==> src/rtl/button_event_arbiter_if.sv <==
// Event handshake between the button arbiter (master) and the shared consumer (slave).
interface button_event_arbiter_if #(
    parameter int unsigned ID_W = 2
);
    logic            ev_valid;
    logic [ID_W-1:0] ev_id;
    logic            ev_ready;

    modport master (
        output ev_valid,
        output ev_id,
        input  ev_ready
    );

    modport slave (
        input  ev_valid,
        input  ev_id,
        output ev_ready
    );
endinterface

==> src/rtl/button_event_arbiter.sv <==
// Queues one pending press per button and offers them round-robin to a single
// consumer over a valid/ready handshake, flagging presses that land on a queued event.
module button_event_arbiter #(
    parameter int unsigned N       = 4,
    parameter int unsigned ID_W    = 2,
    parameter int unsigned GAP_CYC = 1
) (
    input  logic                   clk,
    input  logic                   rst,
    input  logic [N-1:0]           pulse_in,
    input  logic                   ovf_clr,
    button_event_arbiter_if.master ev_if,
    output logic                   busy,
    output logic [N-1:0]           pend,
    output logic [N-1:0]           ovf
);

    localparam int unsigned GAP_W = 4;
    localparam logic [GAP_W-1:0] GAP_LOAD = (GAP_CYC > 0) ? GAP_W'(GAP_CYC - 1) : '0;

    typedef enum logic [1:0] {
        S_IDLE  = 2'd0,
        S_OFFER = 2'd1,
        S_GAP   = 2'd2
    } state_t;

    state_t           state_q,    state_d;
    logic [N-1:0]     pend_q,     pend_d;
    logic [N-1:0]     ovf_q,      ovf_d;
    logic [ID_W-1:0]  ptr_q,      ptr_d;
    logic [GAP_W-1:0] gap_q,      gap_d;
    logic             ev_valid_q, ev_valid_d;
    logic [ID_W-1:0]  ev_id_q,    ev_id_d;
    logic             busy_q,     busy_d;

    logic             accept;
    logic [N-1:0]     clr_vec;
    logic [N-1:0]     ovf_set;
    logic [N-1:0]     pend_rot;
    logic [ID_W:0]    pick_off;
    logic [ID_W:0]    pick_sum;
    logic [ID_W-1:0]  pick_id;
    logic             pick_found;

    // Round-robin pick: rotate pending vector so ptr sits at bit 0, take lowest set bit.
    always_comb begin
        pend_rot   = N'({pend_q, pend_q} >> ptr_q);
        pick_off   = '0;
        pick_found = |pend_q;
        for (int k = int'(N) - 1; k >= 0; k--) begin
            if (pend_rot[k]) begin
                pick_off = (ID_W+1)'(k);
            end
        end
        pick_sum = {1'b0, ptr_q} + pick_off;
        if (pick_sum >= (ID_W+1)'(N)) begin
            pick_sum = pick_sum - (ID_W+1)'(N);
        end
        pick_id = pick_sum[ID_W-1:0];
    end

    // Handshake FSM next-state and registered outputs.
    always_comb begin
        state_d    = state_q;
        ev_valid_d = ev_valid_q;
        ev_id_d    = ev_id_q;
        ptr_d      = ptr_q;
        gap_d      = gap_q;
        accept     = 1'b0;

        case (state_q)
            S_IDLE: begin
                ev_valid_d = 1'b0;
                if (pick_found) begin
                    ev_id_d    = pick_id;
                    ev_valid_d = 1'b1;
                    state_d    = S_OFFER;
                end
            end
            S_OFFER: begin
                ev_valid_d = 1'b1;
                if (ev_if.ev_ready) begin
                    accept     = 1'b1;
                    ev_valid_d = 1'b0;
                    ptr_d      = (ev_id_q == ID_W'(N - 1)) ? '0 : ev_id_q + ID_W'(1);
                    if (GAP_CYC > 0) begin
                        gap_d   = GAP_LOAD;
                        state_d = S_GAP;
                    end else begin
                        state_d = S_IDLE;
                    end
                end
            end
            S_GAP: begin
                ev_valid_d = 1'b0;
                if (gap_q == '0) begin
                    state_d = S_IDLE;
                end else begin
                    gap_d = gap_q - GAP_W'(1);
                end
            end
            default: begin
                ev_valid_d = 1'b0;
                state_d    = S_IDLE;
            end
        endcase

        busy_d = (state_d != S_IDLE);
    end

    // A press arriving as its own event is accepted re-queues it instead of overflowing.
    always_comb begin
        clr_vec = accept ? (N'(1) << ev_id_q) : '0;
        ovf_set = pulse_in & pend_q & ~clr_vec;
        pend_d  = (pend_q & ~clr_vec) | pulse_in;
        ovf_d   = (ovf_clr ? '0 : ovf_q) | ovf_set;
    end

    always_ff @(posedge clk) begin
        if (rst) begin
            state_q    <= S_IDLE;
            pend_q     <= '0;
            ovf_q      <= '0;
            ptr_q      <= '0;
            gap_q      <= '0;
            ev_valid_q <= 1'b0;
            ev_id_q    <= '0;
            busy_q     <= 1'b0;
        end else begin
            state_q    <= state_d;
            pend_q     <= pend_d;
            ovf_q      <= ovf_d;
            ptr_q      <= ptr_d;
            gap_q      <= gap_d;
            ev_valid_q <= ev_valid_d;
            ev_id_q    <= ev_id_d;
            busy_q     <= busy_d;
        end
    end

    assign ev_if.ev_valid = ev_valid_q;
    assign ev_if.ev_id    = ev_id_q;
    assign busy           = busy_q;
    assign pend           = pend_q;
    assign ovf            = ovf_q;

endmodule

==> src/flat_wrapper.sv <==
// flat-port wrapper written by rule: the top's interface ports become plain ports
module button_event_arbiter_flat 
#(
    parameter int unsigned N       = 4,
    parameter int unsigned ID_W    = 2,
    parameter int unsigned GAP_CYC = 1
)
  (clk, rst, pulse_in, ovf_clr, busy, pend, ovf, ev_if_ev_valid, ev_if_ev_id, ev_if_ev_ready);
  button_event_arbiter_if #(.ID_W(ID_W)) ev_if_i ();
  input  logic clk;
  input  logic rst;
  input  logic [N-1:0] pulse_in;
  input  logic ovf_clr;
  output logic busy;
  output logic [N-1:0] pend;
  output logic [N-1:0] ovf;
  output wire logic [$bits(ev_if_i.ev_valid)-1:0] ev_if_ev_valid;
  output wire logic [$bits(ev_if_i.ev_id)-1:0] ev_if_ev_id;
  input wire logic [$bits(ev_if_i.ev_ready)-1:0] ev_if_ev_ready;
  assign ev_if_ev_valid = ev_if_i.ev_valid;
  assign ev_if_ev_id = ev_if_i.ev_id;
  assign ev_if_i.ev_ready = ev_if_ev_ready;
  button_event_arbiter #(.N(N), .ID_W(ID_W), .GAP_CYC(GAP_CYC)) u_core (.clk(clk), .rst(rst), .pulse_in(pulse_in), .ovf_clr(ovf_clr), .ev_if(ev_if_i), .busy(busy), .pend(pend), .ovf(ovf));
endmodule
==> config.mk <==
export PLATFORM = ihp-sg13g2
export DESIGN_NAME = button_event_arbiter_flat
export DESIGN_NICKNAME = d
export VERILOG_FILES = /design/src/rtl/button_event_arbiter_if.sv /design/src/rtl/button_event_arbiter.sv /design/src/flat_wrapper.sv
export SDC_FILE = /design/constraint.sdc
export NUM_CORES = 1
export LEC_CHECK = 0
export BUFFER_PORTS_ARGS = -buffer_cell sg13g2_buf_2
export CAP_MARGIN = 10
export CORE_AREA = 20 20 83 86
export DETAILED_ROUTE_END_ITERATION = 10
export DIE_AREA = 0 0 103 106
export GPL_TIMING_DRIVEN = 0
export PLACE_DENSITY = 0.69
export SLEW_MARGIN = 20
export SYNTH_ARGS = -nofsm -noshare
export SYNTH_HDL_FRONTEND = slang
export SYNTH_SLANG_ARGS = --single-unit
export TNS_END_PERCENT = 20
==> constraint.sdc <==
create_clock -name clk -period 1 [get_ports clk]
set_input_delay 0.2 -clock clk [delete_from_list [all_inputs] [get_ports clk]]
set_output_delay 0.2 -clock clk [all_outputs]
set_load 0.02 [all_outputs]
# ---- Yosys cells after proc, flatten, opt, wreduce, memory -nomap -nowiden
# Cells that the tools add are included.
dict set report op_classes {
  n_lt_le_gt_ge 1
  add_sub_neg 4
  reduce_logical 8
  n_shift 2
  bitwise_logic 6
  mux 20
  eq_ne 5
}
# operator count
set op_table {}
lappend op_table {{2-bit two-way mux} 9}
lappend op_table {{4-bit two-way mux} 4}
lappend op_table {{4-bit AND} 3}
lappend op_table {{4-bit OR} 2}
lappend op_table {{4-bit one-hot mux with 2 select lines} 1}
lappend op_table {{8-bit by 2-bit right shift with 4-bit output} 1}
lappend op_table {{2-bit one-hot mux with 3 select lines} 1}
lappend op_table {{2-bit equality test (second input constant)} 2}
lappend op_table {{4-bit zero test} 1}
lappend op_table {{1-bit two-way mux} 4}
lappend op_table {{2-bit inequality test (second input constant)} 2}
lappend op_table {{4-bit inverter} 1}
lappend op_table {{2-bit AND reduction} 2}
lappend op_table {{2-bit nonzero test} 2}
lappend op_table {{4-bit OR reduction} 1}
lappend op_table {{1-bit by 2-bit << shifter with 4-bit output (first input constant)} 1}
lappend op_table {{4-bit by 1-bit subtractor with 4-bit output (second input constant)} 1}
lappend op_table {{2-bit by 2-bit adder with 3-bit output} 1}
lappend op_table {{3-bit greater-or-equal comparator (second input constant)} 1}
lappend op_table {{3-bit AND reduction} 1}
lappend op_table {{2-bit by 1-bit adder with 2-bit output (second input constant)} 1}
lappend op_table {{2-bit by 1-bit equality test with 1-bit output (second input constant)} 1}
lappend op_table {{2-bit zero test} 1}
lappend op_table {{1-bit one-hot mux with 2 select lines} 1}
lappend op_table {{2-bit by 1-bit subtractor with 2-bit output (second input constant)} 1}
dict set report word_totals {
  output_inout_bits 12
  word_cells 54
  input_bits 8
  register_bits 20
}

# ---- Depth between registers and ports, before layout
# Gate-level depths: netlist of the first run.
dict set report logic_depth {
  ltp_word 8
  mapped_depth 5
  mapped_depth_nobuf 4
}

# ---- Worst setup path before layout of the first run
# Ideal clock, no wire load.
dict set report synth_path {
  path_type {reg-to-reg}
  startpoint {reg u_core.pend_q[1], in the netlist u_core.pend[1]}
  endpoint {reg u_core.ev_id_q[0], in the netlist u_core.ev_if.ev_id[0]}
  arrival_time_ps 681
  t_required_ps 872
  period_less_slack_ps 809
  path_slack_ps 191
  path_buffers 0
  setup_time_ps 128
  path_stages_with_launch 5
  cell_sequence {dfrbpq_1 nor4_2 or3_2 nand3b_1 o21ai_1}
}
dict set report synth_via {
  elab_chain_len 8
  word_cells_on_any_way 11
  classes_between {add/sub: 2; order compare: 1; shift: 1; mux: 5; reduce/logical: 2}
}
# element line
set synth_lines {}
lappend synth_lines {{from (decl)} button_event_arbiter.sv:28} ;# logic [N-1:0] pend_q, pend_d;
lappend synth_lines {{from (signal assigned)} button_event_arbiter.sv:131} ;# pend_q <= pend_d;
lappend synth_lines {{8-bit by 2-bit right shift with 4-bit output} button_event_arbiter.sv:47} ;# pend_rot = N'({pend_q, pend_q} >> ptr_q);
lappend synth_lines {{2-bit two-way mux (4 in series)} button_event_arbiter.sv:51} ;# if (pend_rot[k]) begin
lappend synth_lines {{2-bit by 2-bit adder with 3-bit output} button_event_arbiter.sv:55} ;# pick_sum = {1'b0, ptr_q} + pick_off;
lappend synth_lines {{3-bit greater-or-equal comparator / 2-bit by 1-bit subtractor with 2-bit output (equally long branches)} {button_event_arbiter.sv:56, button_event_arbiter.sv:57}}
lappend synth_lines {{2-bit two-way mux} button_event_arbiter.sv:56} ;# if (pick_sum >= (ID_W+1)'(N)) begin
lappend synth_lines {{to (signal assigned)} button_event_arbiter.sv:136} ;# ev_id_q <= ev_id_d;
lappend synth_lines {{to (decl)} button_event_arbiter.sv:33} ;# logic [ID_W-1:0] ev_id_q, ev_id_d;
# Parallel ways exist; a longest one is shown, timed or not.
# A chain may end at the register's enable or synchronous reset.

# ---- Final worst setup path of the first run
dict set report layout_path {
  startpoint {reg u_core.pend_q[1], in the netlist u_core.pend[1]}
  endpoint {out pend[1]}
}
# element line
set layout_rtl {}
lappend layout_rtl {{to (decl)} flat_wrapper.sv:15} ;# output logic [N-1:0] pend;
# No word-level cell between the ends.

==> qor.tcl, run 1 <==
set qor(cp-end-kind) {output port}
set qor(syn-cell-area_sq_mm) 0.00179
set qor(grtUsagemetal4_pct) 0.184
set qor(routed_wire_length_per_instance_microns) 21.2
set qor(grt_max_degree) 9
set qor(critical_path.max_fanout) 8
set qor(grt-ovfl-total) 0
set qor(area_growth_syn_to_layout_pct) 21.1
set qor(die_height_microns) 106
set qor(yosys_register_bits) 20
set qor(worst_hold_path_type) {input pin to register}
set qor(arrival_time_reported_for_the_critical_path_endpoint_ns) 0.70
set qor(detailedRoute.firstIterationViolations) 86
set qor(warning_count_from_the_yosys_run) 1
set qor(rows) 16
set qor(routed-wl-metal4_microns) 85
set qor(crit_required_ns) 0.80
set qor(net_switching_power_figure_w) 0.000295
set qor(cts_sinks) 20
set qor(worst_tran_pin_value_ns) 0.224
set qor(timing.rr.end) {u_core.ovf[0]$_SDFF_PP0_}
set qor(busiest_layer) {Metal2}
set qor(count_of_cells_along_the_worst_register_to_register_path) 5
set qor(cts_htree_levels) 2
set qor(worst_path_clk_slew_ns) 0.06
set qor(seqPwrFrac_pct) 72.7
set qor(ant_nets) 0
set qor(p_clk_share_pct) 16.3
set qor(final_setup_skew_ns) 0.00322
set qor(cts.hold.buffers_added) 0
set qor(pre_cts_slack_ns) 0.121
set qor(worstSetupPathType) {register to output port}
set qor(worstSetupEndpoint) {pend[1]}
set qor(post_cts.repair.setup_buffers) 0
set qor(initial_utilization_pct) 47.5
set qor(number_of_global_route_vias_before_repair) 848
set qor(globalRoutemetal3Util_pct) 6.81
set qor(worst-r2r-setup-slack_ns) 0.11
set qor(synth.area.top_cells) {sg13g2_dfrbpq_1 55%, sg13g2_a21oi_1 9.6%, sg13g2_nor2_1 4.5%, sg13g2_o21ai_1 4.0%, sg13g2_nand2b_1 3.0%}
set qor(critical_path_start) {u_core.pend[1]$_SDFF_PP0_}
set qor(grt_setup_unrepaired) {no}
set qor(yosysMostFrequentCell) {sg13g2_dfrbpq_1}
set qor(maxSlewViolCount) 0
set qor(antenna_found_initial) 0
set qor(cts_tree) {built}
set qor(p_sw_share_pct) 18.4
set qor(worst_skew_pair.late_latency_ns) 0.19
set qor(route.vias.total) 852
set qor(avg_cell_area_syn_sq_um) 17.1
set qor(max_cap_violations) 0
set qor(timing.max_slew.rel_slack_pct) 91.1
set qor(drv_fanout) 0
set qor(ys_top_cells_by_count) {20 x sg13g2_dfrbpq_1, 19 x sg13g2_a21oi_1, 11 x sg13g2_nor2_1, 8 x sg13g2_o21ai_1, 6 x sg13g2_nand2b_1}
set qor(antenna-diode-count) 0
set qor(metal3_wirelength_from_detailed_routing_microns) 1320
set qor(cts_inserted_buffers) 5
set qor(finalHoldWorstSlack_ns) 0.167
set qor(final_layout_size_suffix_gt1_share_pct) 19.9
set qor(placeableCoreArea_sq_mm) 0.00377
set qor(grt_use_total_pct) 4.58
set qor(final_min_period_over_clock_period_pct) 89.9
set qor(cts_resized) 0
set qor(report.final.hold_viol_count) 0
set qor(cts_buffer_depth) 2
set qor(floorplan.die_area_sq_mm) 0.0109
set qor(totalNegativeSetupSlack_ns) 0
set qor(grt_pass1_wl_microns) 5200
set qor(finalSetupViolCount) 0
set qor(netlist.top_cell.by_area) {sg13g2_dfrbpq_1}
set qor(ys_dominant_reg_cell) {sg13g2_dfrbpq_1}
set qor(final_core_utilization_pct) 57.5
set qor(well_tap_count) 0
set qor(cts_root_buffer) {sg13g2_buf_2}
set qor(outcome) {finished clean}
set qor(dpl_cell_area_sq_mm) 0.00212
set qor(power-per-cell-area_mw_per_mm2) 739
set qor(place.detailed.hpwl_microns) 2470
set qor(routed_wirelength_microns) 3210
set qor(crit-reg2reg-launch) {u_core.state_q[1]$_SDFF_PP0_}
set qor(drcViolationCount) 0
set qor(max-vdd-ir-drop_mv) 4.33
set qor(first_pass_iters) 4
set qor(grtUsagemetal2_pct) 12.1
set qor(internal-power_w) 0.00131
set qor(worst_setup_path_start_kind) {register}
set qor(synth_top_area_share_pct) 54.7
set qor(total_routed_wire_length_on_the_metal2_layer_microns) 1800
set qor(maxClockFrequency_mhz) 1110
set qor(power_share_of_the_combinational_group_pct) 11.0
set qor(die_w_microns) 103
set qor(io_pins) 20
set qor(sequential_fraction_of_the_synthesis_area_pct) 54.7
set qor(synth_cell_type_count) 26
set qor(finalWeightedCongestion) 0.495
set qor(netlist_instances) 105
set qor(finish.instance_area_sq_mm) 0.00217
set qor(layout_setup_ws_ns) 0.101
set qor(post_drt_via_cell_ratio) 5.64
set qor(static_power_due_to_leakage_nw) 106
set qor(portBuffers) 19
set qor(final_period_minus_worst_setup_slack_ns) 0.899
set qor(nets) 161
## logic make-up after synthesis
logic type / Yosys count / synth area share (%)
buf+inv: 7 / 2.83
other cells: 1 / 0.405
flops: 20 / 54.7
compound gates: 28 / 14.5
simple gates: 47 / 26.0
xor+xnor: 2 / 1.62
## critical path, stage by stage, from the launching register on
cell	delay, ns
sg13g2_dfrbpq_1	0.20
sg13g2_buf_1	0.16
sg13g2_buf_2	0.14
## state kept, by name, indices dropped and copies added (netlist names)
register,cells
u_core.ev_if.ev_valid,1
u_core.state_q,2
u_core.busy,1
u_core.ptr_q,2
u_core.ovf,4
u_core.pend,4
u_core.gap_q,4
u_core.ev_if.ev_id,2
## area by class of cell
class                           count  area, sq um
Clock buffer                        5         45.4
Tie cell                           20          145
Sequential cell                    20          980
Timing Repair Buffer               22          194
Multi-Input combinational cell     77          755
Fill cell                         223         1600
Inverter                            4         21.8
Buffer                              3         29.0
## cell usage in the layout (no fill, tap or decap), types with 3 or more instances in the layout
cell | Yosys | routed
sg13g2_buf_1 | 2 | 5
sg13g2_o21ai_1 | 8 | 8
sg13g2_a21oi_1 | 19 | 19
sg13g2_nand2b_1 | 6 | 6
sg13g2_nand2_1 | 4 | 4
sg13g2_tiehi | 1 | 20
sg13g2_buf_2 | 0 | 24
sg13g2_nand3b_1 | 4 | 4
sg13g2_nor2_1 | 11 | 11
sg13g2_inv_1 | 4 | 4
sg13g2_dfrbpq_1 | 20 | 20
sg13g2_nand3_1 | 5 | 5
sg13g2_nor2b_1 | 3 | 3
## metal layers
layer,share of wire (%),up-vias
Metal1,-,454
Metal2,56,382
Metal3,41,16
Metal4,2.7,0
Metal5,0,-
## power groups by stage
stage,logic [W],clock network [W],registers [W]
after detailed placement,0.000176,0,0.00118
final,0.000176,0.000262,0.00117
after global routing,0.000197,0.000308,0.00117
after CTS,0.000177,0.000273,0.00117
after global placement,0.000167,0,0.00118
after floorplan,0.0000921,0,0.00120
## how the worst min path moves through the flow
stage,start,end,cells past startpoint
after floorplan,u_core.gap_q[3]$_SDFFE_PP0P_,u_core.gap_q[3]$_SDFFE_PP0P_,2
final,pulse_in[2],u_core.pend[2]$_SDFF_PP0_,3
after detailed placement,u_core.gap_q[3]$_SDFFE_PP0P_,u_core.gap_q[3]$_SDFFE_PP0P_,2
after CTS,pulse_in[2],u_core.pend[2]$_SDFF_PP0_,3
after global routing,pulse_in[2],u_core.pend[2]$_SDFF_PP0_,3
after global placement,u_core.gap_q[3]$_SDFFE_PP0P_,u_core.gap_q[3]$_SDFFE_PP0P_,2
## per-stage QoR
| step | std cells | power (W) |
|---|---|---|
| 5_1_grt | 151 | 0.00167 |
| 3_5_place_dp | 146 | 0.00136 |
| 2_1_floorplan | 124 | 0.00129 |
| 6_report | 151 | 0.00160 |
| 4_1_cts | 151 | 0.00161 |
| 3_3_place_gp | 143 | 0.00135 |
Note: power is estimated with default switching activity, not from simulation.
==> run 2, diff against run 1 <==
==> constraint.sdc (replaced) <==
create_clock -name clk -period 1 [get_ports clk]
set_input_delay 0.25 -clock clk [delete_from_list [all_inputs] [get_ports clk]]
set_output_delay 0.25 -clock clk [all_outputs]
set_load 0.02 [all_outputs]
==> qor.tcl, run 2 (same netlist as run 1, synthesis figures left out) <==
set qor(final_min_period_over_clock_period_pct) 89.4 ;# -0.44 points
set qor(die_w_microns) 103 ;# unchanged
set qor(report.final.hold_viol_count) 0 ;# unchanged
set qor(power_share_of_the_combinational_group_pct) 11.0 ;# about the same
set qor(rows) 16 ;# unchanged
set qor(drcViolationCount) 0 ;# unchanged
set qor(max-vdd-ir-drop_mv) 4.44 ;# +2.3%
set qor(final_period_minus_worst_setup_slack_ns) 0.894 ;# -0.00441 ns
set qor(hold_path_startpoint) {pulse_in[2]}
set qor(cts_sinks) 20 ;# unchanged
set qor(grt_pass1_wl_microns) 5200 ;# unchanged
set qor(power-per-cell-area_mw_per_mm2) 739 ;# about the same
set qor(antenna_found_initial) 0 ;# unchanged
set qor(crit-reg2reg-launch) {u_core.state_q[1]$_SDFF_PP0_}
set qor(place.detailed.hpwl_microns) 2470 ;# unchanged
set qor(internal-power_w) 0.00131 ;# about the same
set qor(finish.instance_area_sq_mm) 0.00217 ;# about the same
set qor(final_common_cell) {sg13g2_buf_2}
set qor(max_cap_violations) 0 ;# unchanged
set qor(maxSlewViolCount) 0 ;# unchanged
set qor(cts_htree_levels) 2 ;# unchanged
set qor(finalWeightedCongestion) 0.495 ;# unchanged
set qor(maxClockFrequency_mhz) 1120 ;# +0.49%
set qor(outcome) {finished clean}
set qor(p_sw_share_pct) 18.4 ;# +0.044 points
set qor(most-common-layout-cells) {25 x sg13g2_buf_2, 20 x sg13g2_dfrbpq_1, 20 x sg13g2_tiehi}
set qor(route.vias.total) 857 ;# +0.59%
set qor(floorplan.die_area_sq_mm) 0.0109 ;# unchanged
set qor(area_growth_syn_to_layout_pct) 21.2 ;# about the same
set qor(busiest_layer) {Metal2}
set qor(number_of_global_route_vias_before_repair) 848 ;# unchanged
set qor(crit_required_ns) 0.75 ;# -0.05 ns
set qor(cts_inserted_buffers) 5 ;# unchanged
set qor(critical_path.max_fanout) 8 ;# unchanged
set qor(cts_resized) 0 ;# unchanged
set qor(final_setup_skew_ns) 0.00338 ;# +0.000166 ns
set qor(drv_fanout) 0 ;# unchanged
set qor(timing.max_slew.rel_slack_pct) 91.2 ;# +0.13 points
set qor(worst_path_clk_slew_ns) 0.06 ;# about the same
set qor(portBuffers) 19 ;# unchanged
set qor(seqPwrFrac_pct) 72.6 ;# about the same
set qor(cts_tree) {built}
set qor(worst_tran_pin_value_ns) 0.221 ;# -0.00322 ns
set qor(worst_hold_path_type) {input pin to register}
set qor(dpl_cell_area_sq_mm) 0.00212 ;# unchanged
set qor(layout_setup_ws_ns) 0.106 ;# +0.00441 ns
set qor(critical_path_start) {u_core.pend[1]$_SDFF_PP0_}
set qor(arrival_time_reported_for_the_critical_path_endpoint_ns) 0.64 ;# -0.06 ns
set qor(well_tap_count) 0 ;# unchanged
set qor(grt-ovfl-total) 0 ;# unchanged
set qor(post_drt_via_cell_ratio) 5.68 ;# +0.59%
set qor(finalHoldWorstSlack_ns) 0.215 ;# +0.0480 ns
set qor(cp-end-kind) {output port}
set qor(finalSetupViolCount) 0 ;# unchanged
set qor(detailedRoute.firstIterationViolations) 86 ;# unchanged
set qor(worstSetupPathType) {register to output port}
set qor(pre_cts_slack_ns) 0.0711 ;# -0.0500 ns
set qor(post_cts.repair.setup_buffers) 0 ;# unchanged
set qor(initial_utilization_pct) 47.5 ;# unchanged
set qor(nets) 161 ;# unchanged
set qor(ant_nets) 0 ;# unchanged
set qor(grt_use_total_pct) 4.58 ;# unchanged
set qor(final_layout_size_suffix_gt1_share_pct) 20.5 ;# +0.66 points
set qor(net_switching_power_figure_w) 0.000296 ;# +0.34%
set qor(worst_setup_path_start_kind) {register}
set qor(static_power_due_to_leakage_nw) 106 ;# about the same
set qor(cts_buffer_depth) 2 ;# unchanged
set qor(globalRoutemetal3Util_pct) 6.81 ;# unchanged
set qor(grt_max_degree) 9 ;# unchanged
set qor(first_pass_iters) 4 ;# unchanged
set qor(totalNegativeSetupSlack_ns) 0 ;# unchanged
set qor(io_pins) 20 ;# unchanged
set qor(die_height_microns) 106 ;# unchanged
set qor(worst_skew_pair.late_latency_ns) 0.20 ;# about the same
set qor(placeableCoreArea_sq_mm) 0.00377 ;# unchanged
set qor(cts.hold.buffers_added) 0 ;# unchanged
set qor(final_core_utilization_pct) 57.5 ;# about the same
set qor(grt_setup_unrepaired) {no}
set qor(cts_root_buffer) {sg13g2_buf_2}
set qor(antenna-diode-count) 0 ;# unchanged
set qor(grtUsagemetal2_pct) 12.1 ;# unchanged
set qor(routed_wire_length_per_instance_microns) 21.3 ;# +0.16%
set qor(grtUsagemetal4_pct) 0.184 ;# unchanged
set qor(p_clk_share_pct) 16.4 ;# about the same
set qor(routed_wirelength_microns) 3210 ;# +0.16%
-- run 2: cell count changes in the layout (fill, tap and decap cells not counted) --
cell | before | now
sg13g2_buf_1 | 5 | 4
sg13g2_buf_2 | 24 | 25
-- run 2: path summary, 6_finish.rpt --
path | depth (start not counted) | end | slack (ns)
worst max-delay path | 2 | pend[1] | 0.11
worst min-delay path | 3 | u_core.pend[2]$_SDFF_PP0_ | 0.21
worst max register to register | 5 | u_core.ovf[0]$_SDFF_PP0_ | 0.11
worst min register to register | 2 | u_core.gap_q[3]$_SDFFE_PP0P_ | 0.29
-- run 2: power groups by stage --
stage	Combinational (W)	Clock, W	Sequential (W)
CTS	0.000177	0.000273	0.00117
detailed placement	0.000176	0	0.00118
finish	0.000177	0.000263	0.00117
global route	0.000198	0.000308	0.00117
floorplan	0.0000921	0	0.00120
global placement	0.000167	0	0.00118
-- run 2: metrics by stage --
step | power (W) | std cells
final | 0.00160 | 151
after global routing | 0.00167 | 151
after CTS | 0.00161 | 151
after detailed placement | 0.00136 | 146
after global placement | 0.00135 | 143
after floorplan | 0.00129 | 124
-- run 2: routing by layer --
metal	routed length [microns]	part of all wire (%)
Metal2	1760	55
Metal5	0	0
Metal3	1330	42
Metal4	116	3.6
-- run 2: cell type report --
| class | instances | area, sq um |
|---|---|---|
| inverters | 4 | 21.8 |
| fillers | 222 | 1600 |
| tie cells | 20 | 145 |
| multi-input cells | 77 | 755 |
| repair buffers | 22 | 196 |
| clock buffers | 5 | 45.4 |
| flip-flops and latches | 20 | 980 |
| plain buffers | 3 | 29.0 |
-- run 2: worst max-delay path, cell delays in order, from the launching register on --
cell             delay [ns]
sg13g2_dfrbpq_1        0.20
sg13g2_buf_2           0.13
sg13g2_buf_2           0.12
==> run 3, diff against run 2 <==
--- a/config.mk
+++ b/config.mk
@@ -5,13 +5,12 @@
 export SDC_FILE = /design/constraint.sdc
 export NUM_CORES = 1
 export LEC_CHECK = 0
-export BUFFER_PORTS_ARGS = -buffer_cell sg13g2_buf_2
+export BUFFER_PORTS_ARGS = -buffer_cell sg13g2_buf_1
 export CAP_MARGIN = 10
-export CORE_AREA = 20 20 83 86
+export CORE_MARGIN = 20
+export CORE_UTILIZATION = 35
 export DETAILED_ROUTE_END_ITERATION = 10
-export DIE_AREA = 0 0 103 106
 export GPL_TIMING_DRIVEN = 0
-export PLACE_DENSITY = 0.69
 export SLEW_MARGIN = 20
 export SYNTH_ARGS = -nofsm -noshare
 export SYNTH_HDL_FRONTEND = slang
==> qor.tcl, run 3 (same netlist as run 1, synthesis figures left out) <==
set qor(worst_skew_pair.late_latency_ns) 0.19 ;# about the same
set qor(io_pins) 20 ;# unchanged
set qor(metal3_wirelength_from_detailed_routing_microns) 1160 ;# -13%
set qor(number_of_global_route_vias_before_repair) 828 ;# -2.4%
set qor(maxSlewViolCount) 0 ;# unchanged
set qor(outcome) {finished clean}
set qor(nets) 162 ;# +0.62%
set qor(max_cap_violations) 0 ;# unchanged
set qor(arrival_time_reported_for_the_critical_path_endpoint_ns) 0.98 ;# +0.34 ns
set qor(worstSetupPathType) {register to register}
set qor(cts_tree) {built}
set qor(critical_path.max_fanout) 8 ;# unchanged
set qor(final_setup_skew_ns) 0.00291 ;# -0.000479 ns
set qor(route.vias.total) 806 ;# -6.0%
set qor(cp_top_family) {buffers and inverters}
set qor(final_period_minus_worst_setup_slack_ns) 0.920 ;# +0.0258 ns
set qor(well_tap_count) 0 ;# unchanged
set qor(antenna-diode-count) 0 ;# unchanged
set qor(cts_buffer_depth) 2 ;# unchanged
set qor(worst_path_clk_slew_ns) 0.04 ;# -0.02 ns
set qor(grt_pass1_wl_microns) 5150 ;# -0.96%
set qor(floorplan.die_area_sq_mm) 0.0124 ;# +14%
set qor(rows) 18 ;# +2
set qor(cts_root_buffer) {sg13g2_buf_4}
set qor(timing.max_slew.rel_slack_pct) 92.6 ;# +1.4 points
set qor(routed_wire_length_per_instance_microns) 20.5 ;# -3.5%
set qor(cts.hold.buffers_added) 0 ;# unchanged
set qor(placeableCoreArea_sq_mm) 0.00483 ;# +28%
set qor(final_cell_count_no_fill) 152 ;# +0.66%
set qor(portBuffers) 19 ;# unchanged
set qor(die_height_microns) 112 ;# +5.2%
set qor(ant_nets) 0 ;# unchanged
set qor(detailedRoute.firstIterationViolations) 52 ;# -40%
set qor(maxClockFrequency_mhz) 1090 ;# -2.8%
set qor(cts_sinks) 20 ;# unchanged
set qor(drcViolationCount) 0 ;# unchanged
set qor(worst_tran_pin_value_ns) 0.187 ;# -0.0343 ns
set qor(worst_setup_path_start_kind) {register}
set qor(timing.critical_path.cells) {buf_1, nor4_2, buf_1, nor4_2, o21ai_1, o21ai_1}
set qor(total_routed_wire_length_on_the_metal2_layer_microns) 1910 ;# +8.7%
set qor(critPathMaxStageDelay_ns) 0.18 ;# -0.02 ns
set qor(grt_use_total_pct) 3.87 ;# -0.71 points
set qor(grt_setup_unrepaired) {no}
set qor(initial_utilization_pct) 37.1 ;# -10 points
set qor(most-common-layout-cells) {25 x sg13g2_buf_1, 20 x sg13g2_dfrbpq_1, 20 x sg13g2_tiehi}
set qor(finalWeightedCongestion) 0.474 ;# -4.2%
set qor(max-vdd-ir-drop_mv) 3.36 ;# -24%
set qor(finalHoldWorstSlack_ns) 0.228 ;# +0.0135 ns
set qor(report.final.hold_viol_count) 0 ;# unchanged
set qor(grt-ovfl-total) 0 ;# unchanged
set qor(cp-end-kind) {register}
set qor(place.detailed.hpwl_microns) 2470 ;# -0.21%
set qor(cts_htree_levels) 2 ;# unchanged
set qor(cts_inserted_buffers) 5 ;# unchanged
set qor(final_layout_size_suffix_gt1_share_pct) 7.89 ;# -13 points
set qor(critPathSlowestCell) {sg13g2_dfrbpq_1}
set qor(multi_input_area_sq_um) 766 ;# +1.4%
set qor(final.fill_count) 302 ;# +36%
set qor(grt_max_degree) 9 ;# unchanged
set qor(finalSetupViolCount) 0 ;# unchanged
set qor(die_w_microns) 112 ;# +8.3%
set qor(path_buf_inv) 2 ;# unchanged
set qor(power-per-cell-area_mw_per_mm2) 774 ;# +4.7%
set qor(final_common_cell) {sg13g2_buf_1}
set qor(sequential_cell_area_sq_um) 980 ;# unchanged
set qor(first_pass_iters) 4 ;# unchanged
set qor(area_growth_syn_to_layout_pct) 21.7
set qor(routed_wirelength_microns) 3120 ;# -2.9%
set qor(static_power_due_to_leakage_nw) 171 ;# +61%
set qor(final_min_period_over_clock_period_pct) 92.0 ;# +2.6 points
set qor(totalNegativeSetupSlack_ns) 0 ;# unchanged
set qor(drv_fanout) 0 ;# unchanged
set qor(place.detailed.instances) 146 ;# unchanged
set qor(antenna_found_initial) 0 ;# unchanged
set qor(post_drt_via_cell_ratio) 5.30 ;# -6.6%
set qor(worst_hold_path_type) {input pin to register}
set qor(routed-wl-metal4_microns) 49 ;# -58%
set qor(crit_required_ns) 1.06 ;# +0.31 ns
run 3: changes by cell type in the layout (fill, tap and decap cells not counted):
cell / before / now
sg13g2_buf_1: 4 / 25
sg13g2_buf_2: 25 / 0
sg13g2_nor4_1: 1 / 0
sg13g2_nor4_2: 2 / 3
sg13g2_buf_4: 1 / 6
run 3: worst paths after layout:
check | start | end | slack [ns] | depth (start not counted)
worst max-delay path | u_core.pend[1]$_SDFF_PP0_ | u_core.ev_if.ev_id[0]$_SDFFE_PP0P_ | 0.08 | 6
worst min-delay path | pulse_in[2] | u_core.pend[2]$_SDFF_PP0_ | 0.23 | 3
worst max register to register | u_core.pend[1]$_SDFF_PP0_ | u_core.ev_if.ev_id[0]$_SDFFE_PP0P_ | 0.08 | 6
worst min register to register | u_core.gap_q[3]$_SDFFE_PP0P_ | u_core.gap_q[3]$_SDFFE_PP0P_ | 0.29 | 2
run 3: worst min-delay path, cell delays in order:
cell and delay (ns):
sg13g2_buf_1 0.06, sg13g2_a21oi_1 0.04, sg13g2_nor2_1 0.03
run 3: timing repair:
item / in CTS / in global routing
resized for setup: 0 / 1
setup buffers: 0 / 1
endpoints found under the hold margin: 0 / 0
endpoints found under the setup margin: 0 / 2
run 3: power breakdown:
group          total [W]  switching (W)  internal (W)
clock network   0.000349       0.000166      0.000183
registers        0.00117      0.0000340       0.00114
logic           0.000168      0.0000984     0.0000692
run 3: cell type report:
type	count	area share, %
Buffer	3	1.33
Clock buffer	5	3.33
Inverter	4	0.998
Multi-Input combinational cell	77	35.1
Sequential cell	20	44.9
Tie cell	20	6.66
Timing Repair Buffer	23	7.65
run 3: stage by stage:
step / area (sq um) / util [%] / setup slack (ns) / total power (W)
floorplan: 1930 / - / 0.191 / 0.00129
global placement: 2070 / 42.8 / 0.0401 / 0.00134
detailed placement: 2090 / 43.2 / 0.0367 / 0.00135
CTS: 2160 / 44.7 / 0.0468 / 0.00170
global route: 2180 / 45.1 / 0.0169 / 0.00176
finish: 2180 / 45.1 / 0.0801 / 0.00169
run 3: per-layer routing:
| metal | track usage, % | vias up | share of wire (%) |
|---|---|---|---|
| Metal1 | - | 459 | - |
| Metal2 | 11.1 | 338 | 61 |
| Metal3 | 5.18 | 9 | 37 |
| Metal4 | 0 | 0 | 1.6 |
| Metal5 | 0 | - | 0 |
